**src/rtl/bin2bcd_pkg.sv**
```systemverilog
// Shared definitions for the sequential binary-to-BCD converter and its
// reusable add-3 digit cell.
package bin2bcd_pkg;

  localparam int WIDTH_DEF     = 16;
  localparam int DIGITS_DEF    = 5;
  localparam int RANGE_MAX_DEF = 9999;

  typedef enum logic {
    IDLE  = 1'b0,
    SHIFT = 1'b1
  } state_e;

  typedef logic [3:0] bcd_digit_t;

  // Bit counter must hold the full iteration count, not just WIDTH-1.
  function automatic int cnt_width(input int width);
    return $clog2(width + 1);
  endfunction

endpackage

```
**src/rtl/bin2bcd_seq_if.sv**
```systemverilog
// Start/busy/done handshake plus binary input and decimal digit outputs
// of the binary-to-BCD converter.
interface bin2bcd_seq_if
  import bin2bcd_pkg::*;
#(
  parameter int WIDTH = WIDTH_DEF
);

  logic             start;
  logic [WIDTH-1:0] binary;
  logic             busy;
  logic             done;
  bcd_digit_t       ten_thousands;
  bcd_digit_t       thousands;
  bcd_digit_t       hundreds;
  bcd_digit_t       tens;
  bcd_digit_t       ones;
  logic             over_range;

  modport master (
    output start, binary,
    input  busy, done, ten_thousands, thousands, hundreds, tens, ones, over_range
  );

  modport slave (
    input  start, binary,
    output busy, done, ten_thousands, thousands, hundreds, tens, ones, over_range
  );

endinterface

```
**src/rtl/bin2bcd_seq_add3.sv**
```systemverilog
// Double-dabble correction cell: a BCD nibble of 5 or more gets +3 so that
// the following left shift carries correctly into the next decimal digit.
module bcd_add3
  import bin2bcd_pkg::*;
(
  input  bcd_digit_t din,
  output bcd_digit_t dout
);

  // Conditional add-3; the result stays within the nibble.
  always_comb begin
    if (din >= 4'd5) begin
      dout = din + 4'd3;
    end else begin
      dout = din;
    end
  end

endmodule

```
**src/rtl/bin2bcd_seq.sv**
```systemverilog
// Sequential binary-to-BCD converter: one shift-and-add-3 iteration per clock,
// results published with a one-cycle done pulse and held until the next one.
module bin2bcd_seq
  import bin2bcd_pkg::*;
#(
  parameter int WIDTH     = WIDTH_DEF,
  parameter int DIGITS    = DIGITS_DEF,
  parameter int RANGE_MAX = RANGE_MAX_DEF
) (
  input  logic          clk,
  input  logic          rst,
  bin2bcd_seq_if.slave  bus
);

  localparam int CNT_W = cnt_width(WIDTH);
  localparam int BCD_W = DIGITS * 4;
  localparam int SR_W  = BCD_W + WIDTH;

  localparam logic [CNT_W-1:0] CNT_LOAD  = CNT_W'(WIDTH);
  localparam logic [CNT_W-1:0] CNT_ONE   = CNT_W'(1);
  localparam logic [WIDTH-1:0] RANGE_LIM = WIDTH'(RANGE_MAX);

  state_e           state_q, state_d;
  logic [CNT_W-1:0] cnt_q, cnt_d;
  logic [SR_W-1:0]  sr_q, sr_d;
  logic             ovr_flag_q, ovr_flag_d;
  logic             busy_q, busy_d;
  logic             done_q, done_d;
  logic [BCD_W-1:0] res_q, res_d;
  logic             over_range_q, over_range_d;

  logic [BCD_W-1:0] adj_s;
  logic [SR_W-1:0]  pre_shift_s;
  logic [SR_W-1:0]  shifted_s;

  for (genvar g = 0; g < DIGITS; g++) begin : g_add3
    bcd_add3 u_add3 (
      .din  (sr_q[WIDTH + 4*g +: 4]),
      .dout (adj_s[4*g +: 4])
    );
  end

  assign pre_shift_s = {adj_s, sr_q[WIDTH-1:0]};
  assign shifted_s   = pre_shift_s << 1;

  // Next-state, iteration and result-publish logic.
  always_comb begin
    state_d      = state_q;
    cnt_d        = cnt_q;
    sr_d         = sr_q;
    ovr_flag_d   = ovr_flag_q;
    busy_d       = busy_q;
    done_d       = 1'b0;
    res_d        = res_q;
    over_range_d = over_range_q;
    case (state_q)
      IDLE: begin
        if (bus.start) begin
          state_d    = SHIFT;
          sr_d       = {{BCD_W{1'b0}}, bus.binary};
          cnt_d      = CNT_LOAD;
          busy_d     = 1'b1;
          ovr_flag_d = (bus.binary > RANGE_LIM);
        end else begin
          state_d = IDLE;
        end
      end
      SHIFT: begin
        sr_d  = shifted_s;
        cnt_d = cnt_q - CNT_ONE;
        // The last iteration publishes straight from the freshly shifted value.
        if (cnt_q == CNT_ONE) begin
          state_d      = IDLE;
          busy_d       = 1'b0;
          done_d       = 1'b1;
          res_d        = shifted_s[SR_W-1 -: BCD_W];
          over_range_d = ovr_flag_q;
        end else begin
          state_d = SHIFT;
        end
      end
      default: begin
        state_d = IDLE;
        busy_d  = 1'b0;
      end
    endcase
  end

  // State and output registers; reset discards any conversion in flight.
  always_ff @(posedge clk or posedge rst) begin
    if (rst) begin
      state_q      <= IDLE;
      cnt_q        <= '0;
      sr_q         <= '0;
      ovr_flag_q   <= 1'b0;
      busy_q       <= 1'b0;
      done_q       <= 1'b0;
      res_q        <= '0;
      over_range_q <= 1'b0;
    end else begin
      state_q      <= state_d;
      cnt_q        <= cnt_d;
      sr_q         <= sr_d;
      ovr_flag_q   <= ovr_flag_d;
      busy_q       <= busy_d;
      done_q       <= done_d;
      res_q        <= res_d;
      over_range_q <= over_range_d;
    end
  end

  assign bus.busy          = busy_q;
  assign bus.done          = done_q;
  assign bus.over_range    = over_range_q;
  assign bus.ten_thousands = res_q[16 +: 4];
  assign bus.thousands     = res_q[12 +: 4];
  assign bus.hundreds      = res_q[8 +: 4];
  assign bus.tens          = res_q[4 +: 4];
  assign bus.ones          = res_q[0 +: 4];

endmodule

```
**src/flat_wrapper.sv**
```systemverilog
// flat-port wrapper written by rule: the top's interface ports become plain ports
module bin2bcd_seq_flat import bin2bcd_pkg::*;
#(
  parameter int WIDTH     = WIDTH_DEF,
  parameter int DIGITS    = DIGITS_DEF,
  parameter int RANGE_MAX = RANGE_MAX_DEF
)
  (clk, rst, bus_start, bus_binary, bus_busy, bus_done, bus_ten_thousands, bus_thousands, bus_hundreds, bus_tens, bus_ones, bus_over_range);
  bin2bcd_seq_if #(.WIDTH(WIDTH)) bus_i ();
  input  logic clk;
  input  logic rst;
  input wire logic [$bits(bus_i.start)-1:0] bus_start;
  input wire logic [$bits(bus_i.binary)-1:0] bus_binary;
  output wire logic [$bits(bus_i.busy)-1:0] bus_busy;
  output wire logic [$bits(bus_i.done)-1:0] bus_done;
  output wire logic [$bits(bus_i.ten_thousands)-1:0] bus_ten_thousands;
  output wire logic [$bits(bus_i.thousands)-1:0] bus_thousands;
  output wire logic [$bits(bus_i.hundreds)-1:0] bus_hundreds;
  output wire logic [$bits(bus_i.tens)-1:0] bus_tens;
  output wire logic [$bits(bus_i.ones)-1:0] bus_ones;
  output wire logic [$bits(bus_i.over_range)-1:0] bus_over_range;
  assign bus_i.start = bus_start;
  assign bus_i.binary = bus_binary;
  assign bus_busy = bus_i.busy;
  assign bus_done = bus_i.done;
  assign bus_ten_thousands = bus_i.ten_thousands;
  assign bus_thousands = bus_i.thousands;
  assign bus_hundreds = bus_i.hundreds;
  assign bus_tens = bus_i.tens;
  assign bus_ones = bus_i.ones;
  assign bus_over_range = bus_i.over_range;
  bin2bcd_seq #(.WIDTH(WIDTH), .DIGITS(DIGITS), .RANGE_MAX(RANGE_MAX)) u_core (.clk(clk), .rst(rst), .bus(bus_i));
endmodule
```
**config.mk**
```make
export PLATFORM = ihp-sg13g2
export DESIGN_NAME = bin2bcd_seq_flat
export DESIGN_NICKNAME = d
export VERILOG_FILES = /design/src/rtl/bin2bcd_pkg.sv /design/src/rtl/bin2bcd_seq_if.sv /design/src/rtl/bin2bcd_seq_add3.sv /design/src/rtl/bin2bcd_seq.sv /design/src/flat_wrapper.sv
export SDC_FILE = /design/constraint.sdc
export NUM_CORES = 1
export LEC_CHECK = 0
export CORE_MARGIN = 20
export CORE_UTILIZATION = 40
export DETAILED_ROUTE_END_ITERATION = 10
export DONT_BUFFER_PORTS = 1
export PLACE_DENSITY_LB_ADDON = 0.2
export SETUP_SLACK_MARGIN = 0.3
export SYNTH_ARGS = -nofsm -noshare
export SYNTH_HDL_FRONTEND = slang
export SYNTH_HIERARCHICAL = 1
export SYNTH_SLANG_ARGS = --single-unit
```
**constraint.sdc**
```tcl
create_clock -name clk -period 2.4 [get_ports clk]
set_input_delay 0.6 -clock clk [delete_from_list [all_inputs] [get_ports clk]]
set_output_delay 0.6 -clock clk [all_outputs]
set_load 0.005 [all_outputs]
```
======== Word level (Yosys, flattened, before mapping) ========
Index checks and enable logic that the tools add are counted.
word-level totals
  register bits ........................... 66
  logic and storage cells ................. 44
cells by class
  add/sub/neg operators ................... 6
  order comparisons ....................... 6
  eq/ne operators ......................... 3
  multiplexer cells ....................... 17
  bitwise operators ....................... 1
  reduce and logical (&&, ||, !) cells .... 3
operators with widths
  operator              count
  $pmux 36 s2           1
  $mux 36               1
  $ge 4x3->1 const B    5
  $add 4x2->4 const B   4
  $gt 16x14->1 const B  1
  $mux 4                4
  $pmux 5 s2            1
  $mux 1                6
  $reduce_and 2->1      3
  $eq 5x1->1 const B    1
  $mux 5                1
  $sub 5x1->5 const B   1
  $ne 2x2->1 const B    2
  $pmux 1 s2            2
  $add 3x2->3 const B   1
  $mux 3                1
  $not 1->1             1

======== Depth between registers and ports, before layout ========
Gate-level depths: netlist of run 1.
  word-level depth ........................ 3
  mapped depth ............................ 5

======== Modules after synthesis ========
Netlist of run 1, hierarchy kept.
modules (own cells, without submodules)
  module       times used  cells each  area each (um^2)  seq. area each (um^2)
  bin2bcd_seq  1           262         5127.4            3233.3
  bcd_add3     5           13          143.3             0.0

======== Least setup slack after synthesis of run 1 ========
No wires, ideal clock.
  path kind ............................... input port to flip-flop
  from .................................... in bus_start
  to ...................................... reg u_core.ovr_flag_q
  setup time .............................. 0.119 ns
  arrival time ............................ 1.095 ns
  data required time ...................... 2.281 ns
  setup slack ............................. 1.186 ns
  stages .................................. 4
  path buffers ............................ 1
  path through ............................ buf_2 > nor2b_1 > mux2_1 > a21o_1
on the way
  word-level cells in the longest chain between the ends .. 1
RTL lines
  what                        RTL line            text
  start: declaration          flat_wrapper.sv:12  input wire logic [$bits(bus_i.start)-1:0] bus_start;
  $reduce_and 2->1 (no line)  -
  end signal: assignment      bin2bcd_seq.sv:104  ovr_flag_q <= ovr_flag_d;
  end: declaration            bin2bcd_seq.sv:26   logic ovr_flag_q, ovr_flag_d;
No other way between the ends.
A chain may end at the register's enable or synchronous reset.

======== Worst setup path in the final report of run 1 ========
  from .................................... reg u_core.state_q
  to ...................................... reg u_core.sr_q[4]
on the way
  word-level cells in the longest chain between the ends .. 2
RTL lines
  what                                       RTL line            text
  start: declaration                         bin2bcd_seq.sv:23   state_e state_q, state_d;
  start signal: assignment                   bin2bcd_seq.sv:101  state_q <= state_d;
  $not 1->1 (no line)                        -
  $pmux 36 s2 or $ne 2x2->1 (tied branches)  -
  end signal: assignment                     bin2bcd_seq.sv:103  sr_q <= sr_d;
  end: declaration                           bin2bcd_seq.sv:25   logic [SR_W-1:0] sr_q, sr_d;
Several ways; a longest one is shown, not always the timed one.

==> results_dict.tcl, run 1 <==
set metrics [dict create \
    cts_hold_buf 0 \
    cts_setup_buffers 0 \
    finalCritPeriodShare 0.563 \
    grt_pass1_vias 2343 \
    first_pass_iters 4 \
    critPathRequiredTime_ns 2.59 \
    viasPerCell 6.26 \
    fin_crit_ns 1.35 \
    dp_hpwl_mm 6.79 \
    path_clk_slew_ns 0.03 \
    tns_ns 0 \
    rsz0062_at_grt "no" \
    ctsResizeCount 0 \
    diodes 0 \
    synth_area_mm2 0.00582 \
    maxSlewHeadroom 0.828 \
    synth_nets 344 \
    drive_gt1_frac 0.0801 \
    io-pin-count 42 \
    min_path_type "flop to flop" \
    grt_usage 0.0522 \
    avgRoutedWirePerCell_um 25.9 \
    grt_overflow 0 \
    fin_cells 362 \
    cts_tree "done" \
    antenna_left 0 \
    postLayoutCoreUtil 0.448 \
    crit_arrival_ns 1.55 \
    first_iter_violations 88 \
    syn_to_final_growth_pct 8.17 \
    violations "fanout limit" \
    start_util 0.414 \
    dieArea_mm2 0.0258 \
    std_cell_rows 31 \
    drc 0 \
    clk_latency_ns 0.33 \
    finalSetupViolations 0 \
    hold_viol_final 0 \
    cp-end-kind "flop" \
    final_nets 369 \
    root_buffer "buf_4" \
    status "complete, but fails checks" \
    crit_path_start_kind "flop" \
    dp.cells 331 \
    num_vias 2267 \
    drv_cap 0 \
    fp.dieW_um 161 \
    maxSlewViolCount 0 \
    avgSynthCellArea_um2 17.9 \
    clock.fmax_ghz 0.740 \
    drv_fanout 1 \
    gp_congestion 0.521 \
    h-tree-depth 4 \
    core_mm2 0.0141 \
    grt_pass1_wl_mm 15.1 \
    ir_worst_vdd_mv 6.12 \
    crit_type "flop to flop" \
    cts_inserted_buffers 17 \
    die_h_um 161 \
    clockBufferDepth 2 \
    grt_antenna_before_repair 0 \
    crit_fanout 8 \
    port_buffers 0 \
    synth-warning-count 9 \
    worstMarginPinSlew_ns 0.431 \
    fin_worst_skew_ns 0.00761 \
    cts.sinks 66 \
    grt_max_degree 54 \
    num_tap_cells 0 \
    synth_cells 325 \
    power_density_mw_per_mm2 660 \
    leakagePower_nw 519 \
    drt-total-wl_mm 9.37 \
]
==> cell usage in the layout, fill, tap and decap left out, types with 6 or more instances in the layout <==
master and instances:
nor2b_1 27, nor2_1 14, nand2_1 57, mux2_1 27, o21ai_1 42, dfrbpq_1 66, inv_1 24, a22oi_1 7
nand2b_1 7, buf_1 23, a21o_1 7, buf_8 16, a21oi_1 19, xnor2_1 6
==> worst max-delay path: stages (launching register included) <==
cell	delay (ns)
dfrbpq_1	0.23
buf_1	0.19
buf_1	0.17
buf_1	0.16
buf_1	0.17
buf_1	0.18
nand2_1	0.07
o21ai_1	0.04
==> state kept, by name (all words and copies together) (netlist names) <==
register and cells:
u_core/cnt_q 5, u_core/bus.done 1, u_core/bus.over_range 1, u_core/res_q 20
u_core/bus.busy 1, u_core/ovr_flag_q 1, u_core/state_q 1, u_core/sr_q 36
==> path summary, 6_finish.rpt <==
| check | startpoint | end | slack [ns] | cells past startpoint |
|---|---|---|---|---|
| setup / recovery | u_core/state_q$_DFF_PP0_ | u_core/sr_q[4]$_DFFE_PP0P_ | 1.05 | 7 |
| hold / removal | u_core/sr_q[11]$_DFFE_PP0P_ | u_core/sr_q[12]$_DFFE_PP0P_ | 0.28 | 2 |
| setup reg to reg | u_core/state_q$_DFF_PP0_ | u_core/sr_q[4]$_DFFE_PP0P_ | 1.05 | 7 |
| hold reg to reg | u_core/sr_q[11]$_DFFE_PP0P_ | u_core/sr_q[12]$_DFFE_PP0P_ | 0.28 | 2 |
| max in group asynchronous | rst | u_core/res_q[10]$_DFFE_PP0P_ | 1.35 | 3 |
| min in group asynchronous | rst | u_core/ovr_flag_q$_DFFE_PP0P_ | 0.52 | 1 |
==> through the flow <==
stage	area (µm²)	worst slack, ns	hold slack, ns	total power, mW
final	6300	1.05	0.276	4.15
after global routing	6300	0.916	0.289	4.40
after CTS	6300	1.03	0.281	4.20
after detailed placement	5830	0.980	0.271	3.34
after global placement	5830	1.02	0.271	3.33
after floorplan	5820	0.438	0.260	3.12
==> report_power, final <==
group	internal [mW]	switching, mW
logic	0.507	0.396
registers	2.13	0.287
clock network	0.519	0.317
total	3.15	0.999
==> per-layer routing <==
metal   routed length, µm  vias up  track usage
Metal1                  -     1207            -
Metal2               4970     1043        0.128
Metal3               4320       17       0.0854
Metal4                 86        0            0
Metal5                  0        -            0
==> cell type report <==
cell class	instances	area, µm²
fill	833	7770
inverter	11	65.3
clock buffer	17	392
multi-input combinational	231	2360
clock inverter	14	76.2
timing repair buffer	23	167
sequential	66	3230
Note: power is estimated with default switching activity, not from simulation.
==> run 2, diff against run 1 <==
- clock period: 2.4 -> 1.2 ns (I/O delays scaled with it)
==> results_dict.tcl, run 2 (synthesis results as in run 1) <==
set metrics [dict create \
    num_vias 2329 \
    critPathRequiredTime_ns 1.43 \
    avgRoutedWirePerCell_um 25.4 \
    metal4WireLength_um 73 \
    seq_area_mm2 0.00324 \
    cts_tree "done" \
    crit_arrival_ns 1.16 \
    layout_commonest_cell "dfrbpq_1" \
    grt_antenna_before_repair 0 \
    maxSlewViolCount 0 \
    std_cell_rows 31 \
    dpl_cell_area_mm2 0.00590 \
    grt_pass1_wl_mm 15.1 \
    drv_fanout 1 \
    root_buffer "buf_4" \
    sequentialPowerShare 0.571 \
    viasPerCell 6.21 \
    antenna_left 0 \
    worstPathCellList "nor4_2, nand3_1, buf_2, inv_8, buf_8, mux2_1" \
    fin_worst_skew_ns 0.00898 \
    first_pass_iters 4 \
    power_density_mw_per_mm2 1290 \
    drc 0 \
    syn_to_final_growth_pct 11.9 \
    fill_cells 823 \
    p_int_mw 6.39 \
    violations "fanout limit" \
    gr-usage-metal3 0.0846 \
    core_mm2 0.0141 \
    wl_metal2_mm 5.11 \
    rsz0062_at_grt "yes" \
    leakagePower_nw 509 \
    maxSlewHeadroom 0.921 \
    finalCritPeriodShare 0.779 \
    clockBufferDepth 2 \
    reg_top3 "u_core/sr_q x36, u_core/res_q x20, u_core/cnt_q x5" \
    tns_ns 0 \
    worst-r2r-cell-count 6 \
    crit_path_start "u_core/cnt_q[3]$_DFFE_PP0P_" \
    grt_overflow 0 \
    fin_crit_ns 0.934 \
    r2r_start "u_core/cnt_q[3]$_DFFE_PP0P_" \
    power_switching_share 0.239 \
    h-tree-depth 4 \
    ir_worst_vdd_mv 11.9 \
    final_nets 382 \
    drive_gt1_frac 0.147 \
    cts_inserted_buffers 17 \
    slowest_delay_ns 0.19 \
    gr-max-usage-layer "Metal2" \
    final_cell_area_mm2 0.00651 \
    dieArea_mm2 0.0258 \
    timing.critical_path.slowest_stage_cell "dfrbpq_2" \
    fin_cells 375 \
    fp.dieW_um 161 \
    fin_ws_ns 0.266 \
    crit_end "u_core/res_q[1]$_DFFE_PP0P_" \
    crit_type "flop to flop" \
    dp_slack_ns 0.116 \
    first_iter_violations 111 \
    crit_fanout 5 \
    gp_congestion 0.498 \
    reg2reg_to "u_core/res_q[1]$_DFFE_PP0P_" \
    p_clk_frac 0.203 \
    finalSetupViolations 0 \
    clock.fmax_ghz 1.07 \
    die_h_um 161 \
    regMostFlops "u_core/sr_q" \
    grtUsagemetal4 0 \
    crit_path_start_kind "flop" \
    worstMarginPinSlew_ns 0.199 \
    postLayoutCoreUtil 0.463 \
    clk_latency_ns 0.34 \
    status "complete, but fails checks" \
    grt_usage 0.0526 \
    multi_input_area_mm2 0.00237 \
    grt_max_degree 54 \
    grt_util_metal2 0.131 \
    cts.sinks 66 \
    path_clk_slew_ns 0.03 \
    largest_register_ffs 36 \
    drt-total-wl_mm 9.51 \
    drv_cap 0 \
    hold_viol_final 0 \
    worst-r2r-setup-slack_ns 0.27 \
    wl_metal3_mm 4.32 \
    cp-end-kind "flop" \
    grt_pass1_vias 2305 \
    power.switching_mw 2.01 \
    num_tap_cells 0 \
    min_path_type "primary input to flop" \
    io-pin-count 42 \
    final_cell_mix "62 x dfrbpq_1, 57 x nand2_1, 42 x o21ai_1" \
    dp_hpwl_mm 6.63 \
    start_util 0.414 \
    dp.cells 337 \
    port_buffers 0 \
    diodes 0 \
    p_comb_frac 0.226 \
]
==> run 2: changes by cell type in the layout (fill, tap and decap cells not counted), moves of 3 or more <==
cell,change
buf_1,-6
buf_2,+13
buf_4,+3
buf_8,+3
dfrbpq_1,-4
dfrbpq_2,+4
==> run 2: power groups by stage <==
stage	sequential, mW	clock [mW]	combinational [mW]
2_1_floorplan	4.66	0	1.57
3_3_place_gp	4.84	0	1.79
3_5_place_dp	4.86	0	1.81
4_1_cts	4.83	1.74	1.90
5_1_grt	4.90	1.84	2.15
6_report	4.80	1.70	1.90
==> run 2: how the worst min path moves through the flow <==
stage | from | end | slack (ns) | cells past startpoint
2_1_floorplan | u_core/sr_q[9]$_DFFE_PP0P_ | u_core/sr_q[10]$_DFFE_PP0P_ | 0.26 | 2
3_3_place_gp | u_core/sr_q[14]$_DFFE_PP0P_ | u_core/sr_q[15]$_DFFE_PP0P_ | 0.27 | 2
3_5_place_dp | u_core/sr_q[11]$_DFFE_PP0P_ | u_core/sr_q[12]$_DFFE_PP0P_ | 0.27 | 2
4_1_cts | bus_start | u_core/sr_q[20]$_DFFE_PP0P_ | 0.06 | 1
5_1_grt | bus_binary[0] | u_core/sr_q[0]$_DFFE_PP0P_ | 0.04 | 2
6_report | bus_start | u_core/sr_q[20]$_DFFE_PP0P_ | 0.06 | 1
==> run 2: metal layers <==
layer | share of wire | vias up
Metal5 | 0.0013 | -
Metal3 | 0.45 | 29
Metal1 | - | 1230
Metal4 | 0.0077 | 3
Metal2 | 0.54 | 1067
==> run 2: worst max-delay path, delay by kind of cell, from the launching register on <==
| family | cells | cell delay, ns |
|---|---|---|
| AND/OR/NAND/NOR | 2 | 0.24 |
| buffers and inverters | 3 | 0.23 |
| flip-flops | 1 | 0.19 |
| multiplexers | 1 | 0.15 |
==> run 2: layout make-up <==
cell class / instances / share of cell area
sequential: 66 / 0.498
multi-input combinational: 231 / 0.364
clock buffer: 17 / 0.0602
timing repair buffer: 36 / 0.0546
inverter: 11 / 0.0120
clock inverter: 14 / 0.0117
==> run 2: repair_timing <==
action                                  in CTS  in global routing
setup buffers                                6                  1
endpoints found under the setup margin      30                 28
resized for setup                           12                  6
hold buffers                                 0                  0
pin swaps                                    2                  2
==> run 2: through the flow <==
stage | hold WS, ns | power [mW]
floorplan | 0.260 | 6.23
global placement | 0.268 | 6.63
detailed placement | 0.273 | 6.67
CTS | 0.0554 | 8.47
global route | 0.0398 | 8.90
finish | 0.0556 | 8.40
==> run 3, diff against run 2 <==
- clock period: 1.2 -> 0.95 ns (I/O delays scaled with it)
==> results_dict.tcl, run 3 (synthesis results as in run 1) <==
set metrics [dict create \
    status "complete, but fails checks" \
    violations "hold timing, fanout limit, setup timing" \
    worst_hold_slack_ns -0.00246 \
    clock.fmax_ghz 1.01 \
    cts.sinks 66 \
    critPathRequiredTime_ns 1.16 \
    cts_inserted_buffers 17 \
    rsz0062_at_grt "yes" \
    critical_path_depth 6 \
    drc 0 \
    fin_worst_skew_ns 0.00716 \
    fp.dieW_um 161 \
    std_cell_rows 31 \
    drive_gt1_frac 0.392 \
    drv_cap 0 \
    grt_pass1_wl_mm 17.2 \
    metal4WireLength_um 166 \
    root_buffer "buf_4" \
    crit_path_start "u_core/cnt_q[4]$_DFFE_PP0P_" \
    clockBufferDepth 2 \
    path_clk_slew_ns 0.03 \
    dp_slack_ns -0.0686 \
    dieArea_mm2 0.0258 \
    crit_path_start_kind "flop" \
    worstPathCellList "nor4_2, nand3_1, buf_2, buf_8, buf_16, mux2_1" \
    fin_crit_ns 0.994 \
    maxSlewHeadroom 0.918 \
    reg_top3 "u_core/sr_q x36, u_core/res_q x20, u_core/cnt_q x5" \
    num_tap_cells 0 \
    finalCritPeriodShare 1.05 \
    avgRoutedWirePerCell_um 25.9 \
    maxSlewViolCount 0 \
    grt_usage 0.0587 \
    r2r_start "u_core/cnt_q[4]$_DFFE_PP0P_" \
    grt_antenna_before_repair 0 \
    largest_register_ffs 36 \
    clk_latency_ns 0.33 \
    wl_metal2_mm 5.95 \
    final_cell_mix "45 x dfrbpq_2, 42 x o21ai_1, 35 x nand2_2" \
    total_power_mw 12.2 \
    regMostFlops "u_core/sr_q" \
    cp_top_family "buffers and inverters" \
    leakagePower_nw 454 \
    syn_to_final_growth_pct 36.4 \
    first_pass_iters 4 \
    num_vias 2478 \
    timing.critical_path.slowest_stage_cell "dfrbpq_2" \
    die_h_um 161 \
    dp_hpwl_mm 6.81 \
    grt_pass1_vias 2553 \
    worstMarginPinSlew_ns 0.206 \
    drt-total-wl_mm 10.7 \
    wl_metal3_mm 4.59 \
    core_mm2 0.0141 \
    grt_overflow 0 \
    viasPerCell 6.00 \
    tns_ns -0.409 \
    hold_viol_final 4 \
    multi_input_area_mm2 0.00254 \
    gp_congestion 0.513 \
    diodes 0 \
    layout_commonest_cell "dfrbpq_2" \
    crit_arrival_ns 1.21 \
    power_density_mw_per_mm2 1530 \
    cp-end-kind "flop" \
    first_iter_violations 116 \
    crit_buf_inv 3 \
    fin_ws_ns -0.0438 \
    start_util 0.414 \
    seq_area_mm2 0.00331 \
    io-pin-count 42 \
    crit_end "u_core/res_q[9]$_DFFE_PP0P_" \
    antenna_left 0 \
    worst-r2r-setup-slack_ns -0.04 \
    h-tree-depth 4 \
    cts_tree "done" \
    slowest_delay_ns 0.19 \
    ir_worst_vdd_mv 15.3 \
    final_nets 419 \
    worst-r2r-cell-count 6 \
    fill_cells 734 \
    grt_max_degree 54 \
    final_cell_area_mm2 0.00794 \
    min_path_type "primary input to flop" \
    dpl_cell_area_mm2 0.00613 \
    crit_fanout 5 \
    crit_type "flop to flop" \
    reg2reg_to "u_core/res_q[9]$_DFFE_PP0P_" \
    drv_fanout 1 \
    finalSetupViolations 18 \
    port_buffers 0 \
]
[run 3: cell count changes in the layout (fill, tap and decap cells not counted), sizes merged]
| cell | change |
|---|---|
| dlygate4sd3 | +2 |
| buf | +36 |
[run 3: area by class of cell]
cell class,instances,area share
Sequential cell,66,0.418
Multi-Input combinational cell,231,0.320
Timing Repair Buffer,73,0.188
Clock buffer,18,0.0503
Inverter,11,0.0144
Clock inverter,14,0.00960
[run 3: stage by stage]
stage               hold WS [ns]  std cells  utilization
CTS                       0.0104        410        0.553
global route              0.0152        413        0.565
floorplan                  0.260        325            -
detailed placement         0.273        344        0.436
global placement           0.270        344        0.436
finish                  -0.00246        413        0.565
[run 3: where the power goes]
part           switching (mW)  internal [mW]  total, mW
combinational            1.45           2.34       3.79
sequential              0.704           5.53       6.24
clock                   0.820           1.32       2.14
[run 3: worst min path at each step]
stage	slack [ns]	cells after the start	endpoint	from
finish	-0.002	1	u_core/sr_q[23]$_DFFE_PP0P_	bus_start
global route	0.02	1	u_core/sr_q[24]$_DFFE_PP0P_	rst
CTS	0.01	1	u_core/sr_q[33]$_DFFE_PP0P_	bus_start
detailed placement	0.27	2	u_core/sr_q[15]$_DFFE_PP0P_	u_core/sr_q[14]$_DFFE_PP0P_
global placement	0.27	2	u_core/sr_q[14]$_DFFE_PP0P_	u_core/sr_q[13]$_DFFE_PP0P_
floorplan	0.26	2	u_core/sr_q[10]$_DFFE_PP0P_	u_core/sr_q[9]$_DFFE_PP0P_
[run 3: timing repair]
action	in CTS	in global routing
resized for setup	129	16
setup buffers	32	3
pin swaps	59	13
hold endpoints to repair	2	0
hold buffers	2	0
setup endpoints to repair	89	89
[run 3: routing by layer]
layer   part of all wire  global-route usage  up-vias
Metal5                 0                   0        -
Metal4             0.015                   0        0
Metal3              0.43              0.0880       43
Metal2              0.56               0.155     1125
Metal1                 -                   -     1310
